===== config.mk =====
export PLATFORM = ihp-sg13g2
export DESIGN_NAME = mmss_timer_ctrl
export DESIGN_NICKNAME = d
export VERILOG_FILES = /design/src/rtl/mmss_timer_ctrl.sv
export SDC_FILE = /design/constraint.sdc
export NUM_CORES = 1
export LEC_CHECK = 0
export BUFFER_PORTS_ARGS = -buffer_cell sg13g2_buf_2
export CORE_MARGIN = 20
export CORE_UTILIZATION = 59
export DETAILED_ROUTE_END_ITERATION = 10
export PLACE_DENSITY_LB_ADDON = 0.2
export SYNTH_ARGS = -nofsm -noshare
export SYNTH_HDL_FRONTEND = slang
export SYNTH_SLANG_ARGS = --single-unit

===== constraint.sdc =====
create_clock -name clk -period 1.9 [get_ports clk]
set_input_delay 0.19 -clock clk [delete_from_list [all_inputs] [get_ports clk]]
set_output_delay 0.19 -clock clk [all_outputs]
set_load 0.02 [all_outputs]

===== src/rtl/mmss_timer_ctrl.sv =====
// MM:SS BCD timer with run/pause FSM, up/down count, preset load and wrap/saturate at 59:59.
// Optional lap freeze of the displayed digits when MMSS_TIMER_LAP_EN is defined.
module mmss_timer_ctrl #(
    parameter int unsigned TICK_DIV = 100000000,
    parameter int unsigned WRAP     = 1,
    parameter int unsigned DIV_W    = 27
) (
    input  logic        clk,
    input  logic        reset,
    input  logic        start,
    input  logic        stop,
    input  logic        mode_down,
    input  logic        load,
    input  logic [13:0] load_digits,
`ifdef MMSS_TIMER_LAP_EN
    input  logic        lap,
    output logic        lap_valid,
`endif
    output logic [3:0]  digitSeconds,
    output logic [2:0]  tensSeconds,
    output logic [3:0]  digitMinutes,
    output logic [2:0]  tensMinutes,
    output logic        running,
    output logic        tick,
    output logic        done
);

    typedef enum logic [1:0] {StIdle, StRun, StPause, StExpired} state_e;

    localparam logic [DIV_W-1:0] PrescMax = DIV_W'(TICK_DIV - 1);

    state_e           state_q, state_d;
    logic [DIV_W-1:0] presc_q, presc_d;
    logic             tick_q, tick_d;
    logic             done_q, done_d;
    logic             mode_q, mode_d;
    logic [3:0]       ds_q, ds_d, dm_q, dm_d;
    logic [2:0]       ts_q, ts_d, tm_q, tm_d;

    logic [3:0] ds_up, dm_up, ds_dn, dm_dn, ld_ds, ld_dm;
    logic [2:0] ts_up, tm_up, ts_dn, tm_dn, ld_ts, ld_tm;
    logic       at_max, is_zero, dn_zero;
    logic [13:0] live;

    assign live    = {tm_q, dm_q, ts_q, ds_q};
    assign at_max  = (tm_q == 3'd5) && (dm_q == 4'd9) && (ts_q == 3'd5) && (ds_q == 4'd9);
    assign is_zero = (live == 14'd0);
    assign dn_zero = ({tm_dn, dm_dn, ts_dn, ds_dn} == 14'd0);

    // Out-of-range preset fields clamp to their maximum legal value.
    assign ld_tm = (load_digits[13:11] > 3'd5) ? 3'd5 : load_digits[13:11];
    assign ld_dm = (load_digits[10:7]  > 4'd9) ? 4'd9 : load_digits[10:7];
    assign ld_ts = (load_digits[6:4]   > 3'd5) ? 3'd5 : load_digits[6:4];
    assign ld_ds = (load_digits[3:0]   > 4'd9) ? 4'd9 : load_digits[3:0];

    always_comb begin
        ds_up = ds_q + 4'd1;
        ts_up = ts_q;
        dm_up = dm_q;
        tm_up = tm_q;
        if (ds_q == 4'd9) begin
            ds_up = 4'd0;
            if (ts_q == 3'd5) begin
                ts_up = 3'd0;
                if (dm_q == 4'd9) begin
                    dm_up = 4'd0;
                    tm_up = tm_q + 3'd1;
                end else begin
                    dm_up = dm_q + 4'd1;
                end
            end else begin
                ts_up = ts_q + 3'd1;
            end
        end
    end

    always_comb begin
        ds_dn = ds_q - 4'd1;
        ts_dn = ts_q;
        dm_dn = dm_q;
        tm_dn = tm_q;
        if (ds_q == 4'd0) begin
            ds_dn = 4'd9;
            if (ts_q == 3'd0) begin
                ts_dn = 3'd5;
                if (dm_q == 4'd0) begin
                    dm_dn = 4'd9;
                    tm_dn = tm_q - 3'd1;
                end else begin
                    dm_dn = dm_q - 4'd1;
                end
            end else begin
                ts_dn = ts_q - 3'd1;
            end
        end
    end

    always_comb begin
        state_d = state_q;
        presc_d = presc_q;
        tick_d  = 1'b0;
        done_d  = 1'b0;
        mode_d  = mode_q;
        ds_d    = ds_q;
        ts_d    = ts_q;
        dm_d    = dm_q;
        tm_d    = tm_q;
        if (load) begin
            {tm_d, dm_d, ts_d, ds_d} = {ld_tm, ld_dm, ld_ts, ld_ds};
            presc_d = '0;
            state_d = StIdle;
        end else begin
            unique case (state_q)
                StIdle: begin
                    if (start && !stop) begin
                        mode_d = mode_down;
                        if (mode_down && is_zero) begin
                            state_d = StExpired;
                            done_d  = 1'b1;
                        end else begin
                            state_d = StRun;
                        end
                    end
                end
                StRun: begin
                    // stop freezes the prescaler on the same edge so resume continues it
                    if (stop) begin
                        state_d = StPause;
                    end else if (presc_q == PrescMax) begin
                        presc_d = '0;
                        tick_d  = 1'b1;
                    end else begin
                        presc_d = presc_q + 1'b1;
                    end
                    if (tick_q) begin
                        if (!mode_q) begin
                            if (!at_max) begin
                                {tm_d, dm_d, ts_d, ds_d} = {tm_up, dm_up, ts_up, ds_up};
                            end else if (WRAP != 0) begin
                                {tm_d, dm_d, ts_d, ds_d} = 14'd0;
                            end else begin
                                state_d = StExpired;
                                done_d  = 1'b1;
                            end
                        end else begin
                            {tm_d, dm_d, ts_d, ds_d} = {tm_dn, dm_dn, ts_dn, ds_dn};
                            if (dn_zero) begin
                                state_d = StExpired;
                                done_d  = 1'b1;
                            end
                        end
                    end
                end
                StPause: begin
                    if (start && !stop) begin
                        state_d = StRun;
                    end
                end
                StExpired: begin
                end
                default: state_d = StIdle;
            endcase
        end
    end

    always_ff @(posedge clk) begin
        if (reset) begin
            state_q <= StIdle;
            presc_q <= '0;
            tick_q  <= 1'b0;
            done_q  <= 1'b0;
            mode_q  <= 1'b0;
            ds_q    <= 4'd0;
            ts_q    <= 3'd0;
            dm_q    <= 4'd0;
            tm_q    <= 3'd0;
        end else begin
            state_q <= state_d;
            presc_q <= presc_d;
            tick_q  <= tick_d;
            done_q  <= done_d;
            mode_q  <= mode_d;
            ds_q    <= ds_d;
            ts_q    <= ts_d;
            dm_q    <= dm_d;
            tm_q    <= tm_d;
        end
    end

    assign running = (state_q == StRun);
    assign tick    = tick_q;
    assign done    = done_q;

`ifdef MMSS_TIMER_LAP_EN
    logic        lap_prev_q, lap_q;
    logic [13:0] frz_q;

    always_ff @(posedge clk) begin
        if (reset) begin
            lap_prev_q <= 1'b0;
            lap_q      <= 1'b0;
            frz_q      <= 14'd0;
        end else begin
            lap_prev_q <= lap;
            if (load || (state_d == StExpired && state_q != StExpired)) begin
                lap_q <= 1'b0;
            end else if (lap && !lap_prev_q) begin
                if (lap_q) begin
                    lap_q <= 1'b0;
                end else if (state_q == StRun) begin
                    lap_q <= 1'b1;
                    frz_q <= live;
                end
            end
        end
    end

    assign lap_valid = lap_q;
    assign {tensMinutes, digitMinutes, tensSeconds, digitSeconds} = lap_q ? frz_q : live;
`else
    assign {tensMinutes, digitMinutes, tensSeconds, digitSeconds} = live;
`endif

endmodule


==> results of run 1 <==
-- registers in the layout (all words and copies together), names as in the netlist --
register / count
state_q: 2
mode_q: 1
digitSeconds: 4
tick: 1
digitMinutes: 4
done: 1
tensSeconds: 3
tensMinutes: 3
presc_q: 27
-- power by group --
part | switching, mW | internal [mW] | total [mW]
Combinational | 0.123 | 0.0752 | 0.198
Sequential | 0.0144 | 1.33 | 1.34
Clock | 0.211 | 0.177 | 0.388
Total | 0.348 | 1.58 | 1.93
-- cell families (layout without fill, tap and decap cells) --
logic type,count (synthesis),after routing,synth area share (%)
flops,46,46,41.3
buf+inv,29,80,5.15
simple gates,178,178,29.6
xor+xnor,30,30,7.97
mux,4,4,1.33
other cells,1,46,0.133
compound gates,77,77,14.5
-- cells in the final DEF (no fill, tap or decap), types with 13 or more instances in the layout --
| cell | count |
|---|---|
| inv_1 | 15 |
| dfrbpq_1 | 46 |
| nand3_1 | 18 |
| o21ai_1 | 28 |
| tiehi | 46 |
| nor2_1 | 54 |
| buf_1 | 19 |
| nand2b_1 | 13 |
| xor2_1 | 15 |
| buf_2 | 37 |
| xnor2_1 | 15 |
| nand2_1 | 25 |
| a21oi_1 | 27 |
-- final timing paths --
| kind | to | slack (ns) | cells after the start |
|---|---|---|---|
| hold / removal | mode_q | 0.15 | 3 |
| setup / recovery | state_q[1] | 0.31 | 5 |
| hold reg to reg | presc_q[7] | 0.33 | 2 |
| setup reg to reg | state_q[1] | 0.31 | 5 |
-- metal layers --
layer	vias to the layer above	share of wire, %
Metal5	-	0.030
Metal4	2	3.5
Metal3	77	46
Metal2	1218	50
Metal1	1463	-
-- tightest hold or removal path, cell delays in order --
cell	delay (ns)
buf_2	0.07
nand2_1	0.04
a21oi_1	0.05
-- area by class of cell --
class / instances / area [um2] / share of cell area, %
Clock buffer: 9 / 131 / 2.11
Clock inverter: 2 / 10.9 / 0.176
Inverter: 13 / 70.8 / 1.14
Multi-Input combinational cell: 289 / 2920 / 47.1
Sequential cell: 46 / 2250 / 36.4
Tie cell: 46 / 334 / 5.39
Timing Repair Buffer: 56 / 474 / 7.65
-- per-stage QoR --
stage | power (mW) | util (%) | hold WS [ns] | setup WS, ns | cell area (um2)
floorplan | 1.50 | - | 0.271 | 0.476 | 5790
global placement | 1.55 | 69.5 | 0.313 | 0.413 | 6050
detailed placement | 1.55 | 69.5 | 0.314 | 0.359 | 6050
CTS | 1.94 | 71.1 | 0.140 | 0.348 | 6190
global route | 2.00 | 71.1 | 0.137 | 0.172 | 6190
finish | 1.93 | 71.1 | 0.145 | 0.313 | 6190
==> impl_metrics.toml, run 1 <==
[grt]
grt_use_metal2_pct = 18.6
grt_first_pass_wirelength_um = 16300
antenna_found_initial = 0
grt-ovfl-total = 0
grtUsagemetal4_pct = 0
grt_max_degree = 9
global_route.peak_usage_layer = "Metal2"
grt_use_total_pct = 7.79
grtUsagemetal3_pct = 13.2
grt_pass1_vias = 2693

[floorplan]
die_y_um = 136
top_level_ports = 37
initial_core_util_pct = 62.7
rows = 24
core_area_um2 = 8710
die_area_um2 = 18600
die_x_um = 136
tapCellCount = 0

[route]
wl_metal2_um = 5070
drt_iter0_drc = 192
antenna_left = 0
routedWlPerCell_um = 21.9
num_vias = 2760
dr.pass1.iters = 4
routed_wirelength_um = 10100
metal3RoutedLength_um = 4680
metal4WireLength_um = 354
avgViaCountPerCell = 5.99
drc = 0

[synthesis]
syn_avg_cell_area_um2 = 15.0
netlist_top_cells_count = "54 x nor2_1, 46 x dfrbpq_1, 28 x o21ai_1"
syn_area_um2 = 5460
synth.most_common_cell = "nor2_1"
synth_top_flop_cell = "dfrbpq_1"
yosys_warnings = 1
synth.top_cell.area_share_pct = 41.3
yosysSeqAreaShare_pct = 41.3
synth_top_cells_by_area = "dfrbpq_1 41%, nor2_1 7.2%, o21ai_1 4.7%"
ys_types = 33
syn_inst = 365
synth.ff_latch_count = 46
yosysTopAreaCell = "dfrbpq_1"

[placed_design]
placed_cells = 450
numPortBuffers = 36
dpl.hpwl_um = 7860
place_congestion = 0.490

[clock_network]
clk_latency_ns = 0.24
cts_setup_buffers = 0
cts_max_level = 3
cts.sinks = 46
cts_tree = "built"
cts_buffer_depth = 2
cts-buffers-inserted = 9
ctsResizeCount = 0
ctsHoldBuffers = 0
path_clk_slew_ns = 0.05
cts-root-buf = "buf_4"

[hold_path]
hp-start = "mode_down"
worstHoldPathType = "in2reg"

[setup_path]
crit-reg2reg-launch = "digitSeconds[0]"
critPathBufInv = 0
cp.required_ns = 1.99
path_class = "reg2reg"
critPathArrivalTime_ns = 1.68
critical_path.max_stage_delay_ns = 0.38
critical_path_peak_fanout = 7
start_kind = "flip-flop"
crit_top_cell = "nand4_1"
cp-end-kind = "flip-flop"
critPathLaunch = "digitSeconds[0]"
cp_slowest_cell = "nand4_1"
critPathTopFamily = "simple AND/OR/NAND/NOR gates"
crit_chain = "nor4_2 > nand4_1 > nor2b_2 > nand4_1 > a221oi_1"

[sta]
skew_ns = 0.00752
maxSlewViolCount = 0
fmax_mhz = 630
fin_crit_sh_pct = 83.5
setup_viol = 0
tightest_slew_ns = 0.406
post-route-min-period_ns = 1.59
grt_setup_unrepaired = "false"
max_slew_margin_pct = 83.8
setup_tns_ns = 0
hold_violations = 0
drv_fanout = 0

[outcome]
outcome = "complete, no violations"

[final_layout]
area_growth_pct = 13.4
finalNonFillerCells = 461
final_layout_size_suffix_gt1_share_pct = 10.8
final_nets = 481
fill_cells = 455
diodes = 0

[power]
p_per_area_nw_per_um2 = 311
static-leakage-power_nw = 177
peakVddDrop_mv = 4.02

[flow_run]
max_cap_violations = 0
Power figures use the tool's default switching activity.
==> inputs of run 2 (changes only) <==
- CORE_UTILIZATION: 59 -> 54
- clock period: 1.9 -> 1.4 ns (I/O delays scaled with it)
==> run 2 against run 1 <==
Compared with the run above:
- utilization fell by 3.6 points
- largest power group unchanged
- hold slack got worse by 0.047 ns
- critical endpoint is now presc_q[19]
- register-to-register slack got worse by 0.24 ns
- clock skew rose by 0.0016 ns
- first-iteration DRC count rose by 3.1%
- combinational power rose by 43%
==> impl_metrics.toml, run 2 (synthesis gave the netlist of run 1 again) <==
[outcome]
outcome = "complete, no violations"

[grt]
grt_first_pass_wirelength_um = 17000
grt-ovfl-total = 0
grt_pass1_vias = 2891
grt_use_total_pct = 7.40
antenna_found_initial = 0
grt_max_degree = 9

[setup_path]
crit_top_cell = "nand4_1"
critPathBufInv = 1
cp_slowest_cell = "dfrbpq_1"
start_kind = "flip-flop"
cp.required_ns = 1.50
crit_chain = "nand4_1 > buf_4 > nor4_2 > and2_1 > nand4_1 > xor2_1 > nor2_1"
critPathTopFamily = "simple AND/OR/NAND/NOR gates"
critPathArrivalTime_ns = 1.43
critical_path.max_stage_delay_ns = 0.23
path_class = "reg2reg"
crit-reg2reg-launch = "presc_q[0]"
reg2regPathDepth = 7
reg2reg_to = "presc_q[19]"
cp-end-kind = "flip-flop"
critical_path_peak_fanout = 5
ff2ff_setup_slack_ns = 0.07

[hold_path]
hp-start = "load_digits[1]"
whs_path_depth = 3
min_to = "digitSeconds[1]"
worstHoldPathType = "in2reg"

[placed_design]
placed_area_um2 = 6170
place_congestion = 0.491
dpl.hpwl_um = 8230
numPortBuffers = 36

[final_layout]
area_growth_pct = 17.2
diodes = 0
final_common_cell = "nor2_1"
regMostFlops = "presc_q"
final_layout_size_suffix_gt1_share_pct = 12.2
multi_input_area_um2 = 2930
seqCellArea_um2 = 2260
final_nets = 500
layout_common_cells = "54 x nor2_1, 46 x tiehi, 45 x dfrbpq_1"
final_area_um2 = 6400
largest_register_ffs = 27
fill_cells = 502

[power]
p_sw_mw = 0.495
swShare_pct = 18.4
static-leakage-power_nw = 213
total_power_mw = 2.69
p_per_area_nw_per_um2 = 420
p_seq_share_pct = 67.7
peakVddDrop_mv = 6.72
p_int_mw = 2.19
power_frac_clock_pct = 21.7
p_comb_share_pct = 10.6

[floorplan]
die_y_um = 141
die_x_um = 141
die_area_um2 = 19800
initial_core_util_pct = 57.6
tapCellCount = 0
rows = 25
top_level_ports = 37
core_area_um2 = 9480

[sta]
maxSlewViolCount = 0
whs_ns = 0.0981
setup_viol = 0
drv_fanout = 0
fmax_mhz = 754
max_slew_margin_pct = 87.7
tightest_slew_ns = 0.309
hold_violations = 0
skew_ns = 0.00911
fin_crit_sh_pct = 94.7
post-route-min-period_ns = 1.33

[clock_network]
cts_tree = "built"
cts_buffer_depth = 2
cts-buffers-inserted = 9
path_clk_slew_ns = 0.05
clk_latency_ns = 0.23
cts.sinks = 46
cts_max_level = 3
cts-root-buf = "buf_4"

[route]
avgViaCountPerCell = 5.81
routed_wirelength_um = 10500
num_vias = 2820
dr.pass1.iters = 4
drt_iter0_drc = 198
antenna_left = 0
routedWlPerCell_um = 21.6
drc = 0

[flow_run]
max_cap_violations = 0
run 2: through the flow:
| step | worst slack [ns] | setup TNS, ns | std cells | util [%] |
|---|---|---|---|---|
| after global routing | -0.0222 | -0.0382 | 485 | 67.5 |
| after detailed placement | 0.0675 | 0 | 465 | 65.0 |
| final | 0.0737 | 0 | 485 | 67.5 |
| after CTS | 0.0432 | 0 | 481 | 66.9 |
| after floorplan | 0.00228 | 0 | 410 | - |
| after global placement | 0.109 | 0 | 465 | 65.0 |
run 2: what timing repair did:
item,4_1_cts,5_1_grt
setup endpoints to repair,0,19
gates resized for setup,0,2
hold endpoints to repair,0,0
hold buffers,0,0
setup buffers,0,4
run 2: worst max path at each step:
stage / startpoint / to / slack, ns / cells past startpoint
global placement: presc_q[0] / presc_q[24] / 0.11 / 6
CTS: presc_q[1] / presc_q[24] / 0.04 / 6
finish: presc_q[0] / presc_q[19] / 0.07 / 7
global route: presc_q[0] / presc_q[19] / -0.02 / 7
floorplan: digitSeconds[3] / digitMinutes[3] / 0.002 / 7
detailed placement: presc_q[1] / presc_q[24] / 0.07 / 6
run 2: tightest hold or removal path, stage by stage:
cell and delay, ns:
buf_2 0.06, nand3b_1 0.04, a21oi_1 0.05
run 2: power by group through the flow:
stage	clock network, mW	registers, mW	logic (mW)
2_1_floorplan	0	1.85	0.180
3_3_place_gp	0	1.85	0.268
3_5_place_dp	0	1.85	0.272
4_1_cts	0.605	1.82	0.273
5_1_grt	0.653	1.82	0.314
6_report	0.585	1.82	0.284
run 2: final cells by class:
type / count / share of cell area, %
inverters: 13 / 1.11
clock buffers: 14 / 2.61
multi-input cells: 289 / 45.7
clock inverters: 2 / 0.170
repair buffers: 75 / 9.92
flip-flops and latches: 46 / 35.2
tie cells: 46 / 5.22
run 2: per-layer routing:
metal | track usage [%] | wire, um | up-vias
Metal5 | 0 | 0 | -
Metal4 | 0 | 332 | 0
Metal3 | 11.7 | 4740 | 66
Metal2 | 18.7 | 5390 | 1244
Metal1 | - | - | 1510
==> inputs of run 3 (changes only) <==
--- a/constraint.sdc
+++ b/constraint.sdc
@@ -3,2 +3,2 @@
 set_output_delay 0.14 -clock clk [all_outputs]
-set_load 0.02 [all_outputs]
+set_load 0.05 [all_outputs]
==> run 3 against run 2 <==
Compared with the run above:
- clock-buffer cell count is the same
- design area shrank 0.20%
- power grew 0.21%
- sequential share of layout area grew 0.16 points
- first-iteration DRC count grew 12%
- critical path depth is the same
- utilization shrank 0.13 points
- hold slack lost 0.0099 ns
- die area is the same
- maximum frequency grew 1.4%
- clock power shrank 3%
- non-clock buffer count is the same
- critical path type unchanged
==> impl_metrics.toml, run 3 (synthesis gave the netlist of run 1 again) <==
[outcome]
outcome = "complete, no violations"

[setup_path]
reg2reg_to = "presc_q[23]"
path_class = "reg2reg"
cp.required_ns = 1.52
cp-end-kind = "flip-flop"
reg2regPathDepth = 7
critPathArrivalTime_ns = 1.42
ff2ff_setup_slack_ns = 0.09
crit-reg2reg-launch = "presc_q[14]"
start_kind = "flip-flop"
critical_path_peak_fanout = 6

[power]
p_seq_share_pct = 67.7
p_sw_mw = 0.503
p_per_area_nw_per_um2 = 422
p_comb_share_pct = 11.3
static-leakage-power_nw = 216
power_frac_clock_pct = 21.1
swShare_pct = 18.7
p_int_mw = 2.19
peakVddDrop_mv = 3.56

[clock_network]
cts_tree = "built"
path_clk_slew_ns = 0.05
cts_max_level = 3
clk_latency_ns = 0.23
cts_buffer_depth = 2
cts.sinks = 46
cts-buffers-inserted = 9
cts-root-buf = "buf_4"

[floorplan]
die_area_um2 = 19800
top_level_ports = 37
tapCellCount = 0
die_y_um = 141
die_x_um = 141
core_area_um2 = 9480
rows = 25
initial_core_util_pct = 57.6

[route]
antenna_left = 0
metal4WireLength_um = 482
drc = 0
routed_wirelength_um = 10600
avgViaCountPerCell = 5.84
metal3RoutedLength_um = 4740
dr.pass1.iters = 4
drt_iter0_drc = 221
num_vias = 2834
wl_metal2_um = 5400
routedWlPerCell_um = 21.9

[placed_design]
dpl.hpwl_um = 8430
place_congestion = 0.499
numPortBuffers = 36
dp_slack_ns = 0.0485

[sta]
skew_ns = 0.00700
grt_setup_unrepaired = "false"
setup_tns_ns = 0
drv_fanout = 0
max_slew_margin_pct = 90.8
fmax_mhz = 764
hold_violations = 0
maxSlewViolCount = 0
setup_viol = 0
fin_crit_sh_pct = 93.4
post-route-min-period_ns = 1.31
fin_ws_ns = 0.0919
tightest_slew_ns = 0.230

[grt]
antenna_found_initial = 0
grt-ovfl-total = 0
grt_max_degree = 9
grt_first_pass_wirelength_um = 17200
grt_use_total_pct = 7.59
grt_pass1_vias = 2880

[hold_path]
min_to = "tensMinutes[1]"
worstHoldPathType = "in2reg"
whs_path_depth = 2
hp-start = "reset"

[final_layout]
largest_register_ffs = 27
regMostFlops = "presc_q"
final_common_cell = "nor2_1"
final_layout_size_suffix_gt1_share_pct = 11.8
diodes = 0
layout_common_cells = "53 x nor2_1, 46 x tiehi, 42 x dfrbpq_1"
area_growth_pct = 16.9
final_nets = 500

[flow_run]
max_cap_violations = 0
## run 3: final cells by class
type	count	area [um2]
repair buffers	75	621
flip-flops and latches	46	2260
tie cells	46	334
inverters	13	70.8
multi-input cells	289	2920
clock buffers	14	167
clock inverters	2	10.9
fillers	496	3090
## run 3: what timing repair did
action | CTS | global route
endpoints found under the setup margin | 0 | 14
hold buffers | 0 | 0
gates resized for setup | 0 | 1
hold endpoints to repair | 0 | 0
setup buffers | 0 | 3
## run 3: worst max-delay path by stage
stage / from / to / cells past startpoint
finish: presc_q[14] / presc_q[23] / 7
global route: presc_q[2] / presc_q[24] / 7
CTS: presc_q[2] / presc_q[19] / 6
detailed placement: presc_q[2] / presc_q[19] / 6
floorplan: digitSeconds[3] / digitMinutes[3] / 7
global placement: presc_q[1] / presc_q[22] / 6
## run 3: power by group through the flow
| stage | clock network (mW) | registers, mW | logic (mW) |
|---|---|---|---|
| global route | 0.627 | 1.82 | 0.335 |
| detailed placement | 0 | 1.85 | 0.298 |
| floorplan | 0 | 1.88 | 0.181 |
| global placement | 0 | 1.85 | 0.294 |
| finish | 0.568 | 1.82 | 0.304 |
| CTS | 0.585 | 1.82 | 0.300 |
## run 3: layer usage
layer	part of all wire (%)	global-route usage, %
Metal2	51	19.3
Metal3	45	11.9
Metal4	4.5	0.0477
Metal5	0	0
## run 3: stage by stage
stage | cells | power (mW) | utilization, % | hold slack, ns | area, um2
after floorplan | 410 | 2.06 | - | 0.221 | 5800
after global placement | 466 | 2.14 | 65.1 | 0.314 | 6170
after detailed placement | 466 | 2.15 | 65.1 | 0.324 | 6170
after CTS | 482 | 2.71 | 67.0 | 0.0759 | 6350
after global routing | 485 | 2.79 | 67.4 | 0.0736 | 6390
final | 485 | 2.70 | 67.4 | 0.0882 | 6390
## run 3: critical path: stages, from the launching register on
cell	delay (ns)
dfrbpq_1	0.26
nand4_1	0.13
nor4_1	0.15
nand4_1	0.22
o21ai_1	0.15
buf_2	0.12
a21oi_1	0.04
a21o_1	0.12
